<file path="config.mk">
export PLATFORM = ihp-sg13g2
export DESIGN_NAME = register_file_mp
export DESIGN_NICKNAME = d
export VERILOG_FILES = /design/src/rtl/rf_pkg.sv /design/src/rtl/rf_scoreboard.sv /design/src/rtl/register_file_mp.sv
export SDC_FILE = /design/constraint.sdc
export NUM_CORES = 2
export LEC_CHECK = 0
export BUFFER_PORTS_ARGS = -buffer_cell sg13g2_buf_2
export CAP_MARGIN = 20
export CORE_ASPECT_RATIO = 1.25
export CORE_MARGIN = 35
export CORE_UTILIZATION = 65
export CTS_CLUSTER_DIAMETER = 200
export DETAILED_ROUTE_END_ITERATION = 12
export HOLD_SLACK_MARGIN = 0.06
export PLACE_DENSITY = 0.86
export SLEW_MARGIN = 20
export SYNTH_ARGS = -nofsm -noshare
export SYNTH_HDL_FRONTEND = slang
export SYNTH_SLANG_ARGS = --single-unit
</file>
<file path="constraint.sdc">
create_clock -name Clk -period 3.2 [get_ports Clk]
set_input_delay 0.64 -clock Clk [delete_from_list [all_inputs] [get_ports Clk]]
set_output_delay 0.64 -clock Clk [all_outputs]
set_load 0.02 [all_outputs]
</file>
<file path="src/rtl/rf_pkg.sv">
// Shared constants and elaboration-time helpers for the multi-port register file.
// Optional read bypass in register_file_mp is enabled with RF_BYPASS_EN.
package rf_pkg;

    localparam int DEFAULT_WIDTH = 64;
    localparam int DEFAULT_DEPTH = 32;
    localparam int DEFAULT_NRD   = 2;

    function automatic int clog2(input int value);
        int result;
        int remaining;
        result    = 0;
        remaining = value - 1;
        while (remaining > 0) begin
            result++;
            remaining = remaining >> 1;
        end
        return result;
    endfunction

    // The hardwired-zero register sits at the top of the index space by default.
    function automatic int defaultZeroIdx(input int depth);
        return depth - 1;
    endfunction

endpackage

</file>
<file path="src/rtl/rf_scoreboard.sv">
// Pending-bit scoreboard: tracks in-flight producers per register and keeps a
// registered population count of the pending bits.
module rf_scoreboard
    import rf_pkg::*;
#(
    parameter int DEPTH    = DEFAULT_DEPTH,
    parameter int ZERO_IDX = defaultZeroIdx(DEPTH),
    parameter int AW       = clog2(DEPTH)
) (
    input  logic             Clk,
    input  logic             Rst_n,
    input  logic             RegWr,
    input  logic [AW-1:0]    RW,
    input  logic             RsvEn,
    input  logic [AW-1:0]    RsvIdx,
    output logic [DEPTH-1:0] pend,
    output logic [AW:0]      PendCnt
);

    localparam logic [AW-1:0] ZERO_ADDR = AW'(ZERO_IDX);
    localparam logic [AW:0]   CNT_ONE   = (AW+1)'(1);

    logic             setHit;
    logic             clrHit;
    logic             incCnt;
    logic             decCnt;
    logic [DEPTH-1:0] pendNext;

    // The set is applied after the clear so a same-register reserve wins over the write.
    always_comb begin
        setHit   = RsvEn && (RsvIdx != ZERO_ADDR);
        clrHit   = RegWr && (RW != ZERO_ADDR);
        pendNext = pend;
        if (clrHit) pendNext[RW] = 1'b0;
        if (setHit) pendNext[RsvIdx] = 1'b1;
        incCnt = setHit && !pend[RsvIdx];
        decCnt = clrHit && pend[RW] && !(setHit && (RsvIdx == RW));
    end

    always_ff @(posedge Clk or negedge Rst_n) begin
        if (!Rst_n) begin
            pend    <= '0;
            PendCnt <= '0;
        end else begin
            pend <= pendNext;
            if (incCnt && !decCnt)
                PendCnt <= PendCnt + CNT_ONE;
            else if (decCnt && !incCnt)
                PendCnt <= PendCnt - CNT_ONE;
        end
    end

endmodule

</file>
<file path="src/rtl/register_file_mp.sv">
// Multi-read-port register file with a hardwired-zero register and pending scoreboard.
// Define RF_BYPASS_EN to forward same-cycle write data onto matching read ports.
module register_file_mp
    import rf_pkg::*;
#(
    parameter int WIDTH    = DEFAULT_WIDTH,
    parameter int DEPTH    = DEFAULT_DEPTH,
    parameter int NRD      = DEFAULT_NRD,
    parameter int ZERO_IDX = defaultZeroIdx(DEPTH),
    localparam int AW      = clog2(DEPTH)
) (
    input  logic                 Clk,
    input  logic                 Rst_n,
    input  logic [NRD*AW-1:0]    RdAddr,
    output logic [NRD*WIDTH-1:0] RdData,
    output logic [NRD-1:0]       RdPend,
    input  logic                 RegWr,
    input  logic [AW-1:0]        RW,
    input  logic [WIDTH-1:0]     BusW,
    input  logic                 RsvEn,
    input  logic [AW-1:0]        RsvIdx,
    output logic [AW:0]          PendCnt
);

    localparam logic [AW-1:0] ZERO_ADDR = AW'(ZERO_IDX);

    logic [WIDTH-1:0] regs [DEPTH];
    logic [DEPTH-1:0] pend;
    logic [AW-1:0]    portAddr;

    rf_scoreboard #(
        .DEPTH    (DEPTH),
        .ZERO_IDX (ZERO_IDX),
        .AW       (AW)
    ) scoreboard (
        .Clk     (Clk),
        .Rst_n   (Rst_n),
        .RegWr   (RegWr),
        .RW      (RW),
        .RsvEn   (RsvEn),
        .RsvIdx  (RsvIdx),
        .pend    (pend),
        .PendCnt (PendCnt)
    );

    always_ff @(posedge Clk or negedge Rst_n) begin
        if (!Rst_n) begin
            for (int i = 0; i < DEPTH; i++) regs[i] <= '0;
        end else if (RegWr && (RW != ZERO_ADDR)) begin
            regs[RW] <= BusW;
        end
    end

    // The zero register is masked on read, so its storage contents never matter.
    always_comb begin
        RdData   = '0;
        RdPend   = '0;
        portAddr = '0;
        for (int k = 0; k < NRD; k++) begin
            portAddr = RdAddr[k*AW +: AW];
            if (portAddr != ZERO_ADDR) begin
                RdData[k*WIDTH +: WIDTH] = regs[portAddr];
                RdPend[k]                = pend[portAddr];
`ifdef RF_BYPASS_EN
                if (RegWr && (RW == portAddr)) begin
                    RdData[k*WIDTH +: WIDTH] = BusW;
                    RdPend[k]                = RsvEn && (RsvIdx == portAddr);
                end
`endif
            end
        end
    end

endmodule

</file>
-- Word level (Yosys, flattened, before mapping)
Index checks and enable logic that the tools add are counted.
- divide/modulo/power cells: 0
- add/sub/neg operators: 2
- equality and inequality tests: 5
- muxes and demuxes: 29
- reduce and logical (&&, ||, !) cells: 16
- shift operators: 0
- multipliers: 0
- $lt $le $gt $ge: 10
- bitwise gates (word level): 6
- operators with widths (kind ; count):
    2048-bit bitwise mux ; 1
    64-bit binary-select mux with 5-bit select ; 2
    64-bit 2-to-1 mux ; 7
    64-bit demux with 5-bit select ; 1
    32-bit 2-to-1 mux ; 2
    32-bit bitwise AND ; 1
    32-bit NOT ; 1
    32-bit bitwise OR ; 1
    5-bit by 6-bit < comparator with 1-bit output (second input constant) ; 4
    1-bit binary-select mux with 5-bit select ; 4
    5-bit != test (second input constant) ; 4
    6-bit greater-or-equal comparator (second input constant) ; 3
    5-bit NOT with 6-bit output ; 3
    6-bit 2-to-1 mux ; 2
    1-bit logical AND ; 11
    1-bit demux with 5-bit select ; 2
    5-bit by 1-bit greater-or-equal comparator with 1-bit output (second input constant) ; 2
    1-bit 2-to-1 mux ; 8
    6-bit by 1-bit adder with 6-bit output (second input constant) ; 1
    6-bit by 1-bit < comparator with 1-bit output (second input constant) ; 1
    6-bit by 1-bit subtractor with 6-bit output (second input constant) ; 1
    5-bit == test ; 1
    1-bit logical NOT ; 4
    2-bit nonzero test ; 1
- memory bits (read-only): 0
- flip-flop bits (word level): 2086
- memories: 0
- input bits: 88
- bits in latches: 0
- bits in writable memories: 0

-- Logic depth before layout (Yosys ltp)
- depth in word-level cells: 9
- gate-level depth with buffers: 11
- gate-level depth less buffers: 7

-- Modules after synthesis
Synthesis repeated with hierarchy kept, for this count alone.
- cells, all modules: 7418
- area, all modules: 205324.1 µm²
- modules (own cells, without submodules) (module ; sequential area each (µm²) ; instances ; cells each ; area an instance (µm²)):
    register_file_mp ; 97193.8 ; 1 ; 7169 ; 200996.8
    rf_scoreboard ; 1812.6 ; 1 ; 249 ; 4327.3

-- Worst setup path after synthesis
OpenSTA, ideal clock, no wires.
- path kind: input-to-output
- from: input port RdAddr[7]
- to: output port RdData[109]
- stages on the path: 7
- path buffers: 4
- required time: 2.560 ns
- data arrival time: 1.752 ns
- slack: 0.808 ns
- path through: buf_4 > buf_8 > buf_4 > buf_2 > mux4_1 > mux4_1 > mux2_1
- word-level cells in the longest chain between the ends: 5
- elaborated cells between the ends (all ways): 6
- those cells by class: 1 x eq/ne; 4 x mux; 1 x bitwise
- RTL lines (item ; RTL line ; RTL):
    start, declared ; register_file_mp.sv:14 ; input logic [NRD*AW-1:0] RdAddr,
    5-bit NOT with 6-bit output (not written as such) ; register_file_mp.sv:62 ; RdData[k*WIDTH +: WIDTH] = regs[portAddr];
    64-bit binary-select mux with 5-bit select ; register_file_mp.sv:62 ;
    64-bit 2-to-1 mux (not written as such) (2 in a row) ; register_file_mp.sv:62 ;
    64-bit 2-to-1 mux * ; register_file_mp.sv:61 ; if (portAddr != ZERO_ADDR) begin
    end, declared ; register_file_mp.sv:15 ; output logic [NRD*WIDTH-1:0] RdData,
Every way passes the cells marked *; elsewhere a longest branch is shown, timed or not. The select of a mux whose other input is x is not followed.

-- Final worst setup path
- from: input port RdAddr[5]
- to: output port RdData[122]
The elaborated chain is that of the path after synthesis.

==> reports/results.ini <==
[final_layout]
final_util = 0.7267
fill_cells = 10660
drive_above_1_share = 0.1245
stdcell_area_um2 = 222200
register_area_um2 = 99010
syn_to_final_growth_pct = 10.83
multiInputGateArea_um2 = 90660
nets = 8667

[global_route]
grt.total_usage = 0.1554
antenna_found_initial = 6
grt_overflow = 0
first_global_vias = 75370
grt_pass1_wl_mm = 693.0
grt_max_degree = 17

[timing]
drv_fanout = 1
report.final.slew_viol_count = 0
hold_viol_final = 0
fin_hold_ws_ns = 0.3127
slew_headroom = 0.6620
worstMarginPinSlew_ns = 0.8476
post-route-period-util = 0.9803
period_needed_ns = 3.137
rsz0062_at_grt = yes
fmax_mhz = 318.8
fin_worst_skew_ns = 0.005122
tns_ns = 0
finalSetupViolCount = 0

[clocking]
cts_buffer_depth = 4
clk_transition_reported_paths_ns = 0.02
clk_latency_ns = 0.45
htree_levels = 6
cts_hold_buf = 0
cts.sinks = 2021
cts_root_buf = buf_16
cts_buffers = 334
cts_tree = built

[detailed_routing]
drt-total-wl_mm = 491.0
drtAntennaViolNets = 0
route.metal4.wl_mm = 41.52
vias = 76390
dr.first_iter.drc_count = 6744
dr.pass1.iters = 5
wl_metal3_mm = 207.4
metal2_length_mm = 241.3
route.detailed.drc = 0
wl_per_cell_um = 57.22
viasPerCell = 8.901

[floorplan]
die_w_um = 566.8
design.die.area_um2 = 391600
core-area_um2 = 305800
io_pins = 224
n_tap_cell = 0
die_y_um = 691.0
num_rows = 163
start_util = 0.6557

[power_and_ir_drop]
vdd_ir_drop_max_uv = 5627
p_leak_nw = 7297
power_density_nw_per_um2 = 348.7
combPwrFrac = 0.137
p_sw_mw = 15.08
intPower_mw = 62.40
total_power_mw = 77.49
p_clk_frac = 0.301
p_seq_frac = 0.562
switching_share = 0.1947

[synth]
syn_area_um2 = 200500
yosysWarnings = 1
synth_top_area_frac = 0.4938
synth_top_area_cell = dfrbpq_1
ys_top_cells_by_area = dfrbpq_1 (49%), mux4_1 (21%), mux2_1 (20%)
syn-num-nets = 7369
ys_seq_area_frac = 0.4938
syn_inst = 7281
ys.flop_type = dfrbpq_1
avgSynthCellArea_um2 = 27.54
netlist_top_cells_count = mux2_1 (2187), dfrbpq_1 (2021), mux4_1 (1097)
yosysMostFrequentCell = mux2_1
synthDistinctLibCells = 37
synth-seq-cells = 2021

[place]
hpwlAfterDp_mm = 357.7
port-buffer-count = 223
gp_congestion = 0.5144
placed_area_um2 = 206800

[setup_path]
regToRegEndpoint = scoreboard.PendCnt[5]
worstPathMaxFanout = 8
start_kind = primary input
cp.arrival_ns = 2.50
r2r_slack_ns = 1.76
r2r-start = scoreboard.pend[7]
crit_path_start = RdAddr[5]
critical_path.endpoint_type = primary output
rr_worst_depth = 7
worstSetupEndpoint = RdData[122]
crit_required_ns = 2.56
path_class = in -> out

[run]
maxCapViolCount = 0

[run_status]
status = finished with violations
violations = max-fanout violations

[worst_hold_path]
worst_hold_path_type = reg -> reg
worstHoldStart = scoreboard.PendCnt[3]

[flip-flops by register name (all words and copies together), names as in the netlist]
signal,cells
scoreboard.PendCnt,6
regs,1984
scoreboard.pend,31
[per-layer routing]
layer   up-vias  GRT usage  share of wire
Metal4       91    0.01937          0.085
Metal2    38640     0.3830           0.49
Metal3     4453     0.2341           0.42
Metal5        -  0.0003179         0.0016
Metal1    33200          -              -
[cells by family (layout without fill, tap and decap cells)]
kind of cell | Yosys count | count (layout) | synth area share
multiplexers | 3284 | 3284 | 0.4063
flip-flops | 2021 | 2021 | 0.4938
buffers and inverters | 950 | 2250 | 0.05420
AND/OR/NAND/NOR | 528 | 528 | 0.02189
AO/OA/AOI/OAI | 488 | 488 | 0.02308
XOR/XNOR | 10 | 10 | 0.0007239
other | 0 | 1 | 0
[power by group through the flow]
stage,clock (mW),combinational (mW),sequential (mW)
finish,23.3,10.6,43.6
global route,23.9,11.2,43.9
CTS,23.0,10.5,43.4
detailed placement,0,10.3,43.6
global placement,0,10.1,43.3
floorplan,0,7.93,42.4
[worst min-delay path by stage]
stage,endpoint,slack (ns),cells after the start
after global routing,regs[743],0.24,2
after detailed placement,scoreboard.PendCnt[3],0.31,1
after global placement,scoreboard.PendCnt[3],0.30,1
after CTS,regs[863],0.24,2
final,scoreboard.PendCnt[3],0.31,1
after floorplan,regs[334],0.31,1
[metrics by stage]
stage	worst slack, ns	instances
after floorplan	0.8083	7281
after global placement	-0.08439	8241
after detailed placement	-0.07923	8241
after CTS	0.009960	8579
after global routing	-0.02441	8581
final	0.06295	8582
[layout by cell type (no fill, tap or decap), types with 166 or more instances in the layout]
master and count:
dfrbpq_1 2021, buf_1 1185, nand2_1 216, o21ai_1 242, buf_2 515, a21oi_1 166, mux4_1 1097, buf_16 337
mux2_1 2187
[final cells by class]
class / count / share of cell area
clock buffer: 338 / 0.06889
multi-input combinational: 4310 / 0.4079
antenna: 1 / 0.00002449
timing repair buffer: 1893 / 0.07718
inverter: 19 / 0.0004898
sequential: 2021 / 0.4455
[timing repair]
action                                  in CTS  in global routing
setup buffers                                0                  2
gates cloned                                 0                  0
pin swaps                                    1                  2
gates resized for setup                      3                 10
endpoints found under the setup margin       2                  9
[worst max-delay path, cell delays in order]
cell and delay, ns:
buf_2 0.20, buf_8 0.16, buf_1 0.28, buf_1 0.37
mux4_1 0.34, mux2_1 0.14, mux4_1 0.22, buf_2 0.12
(Power assumes the default switching activity.)
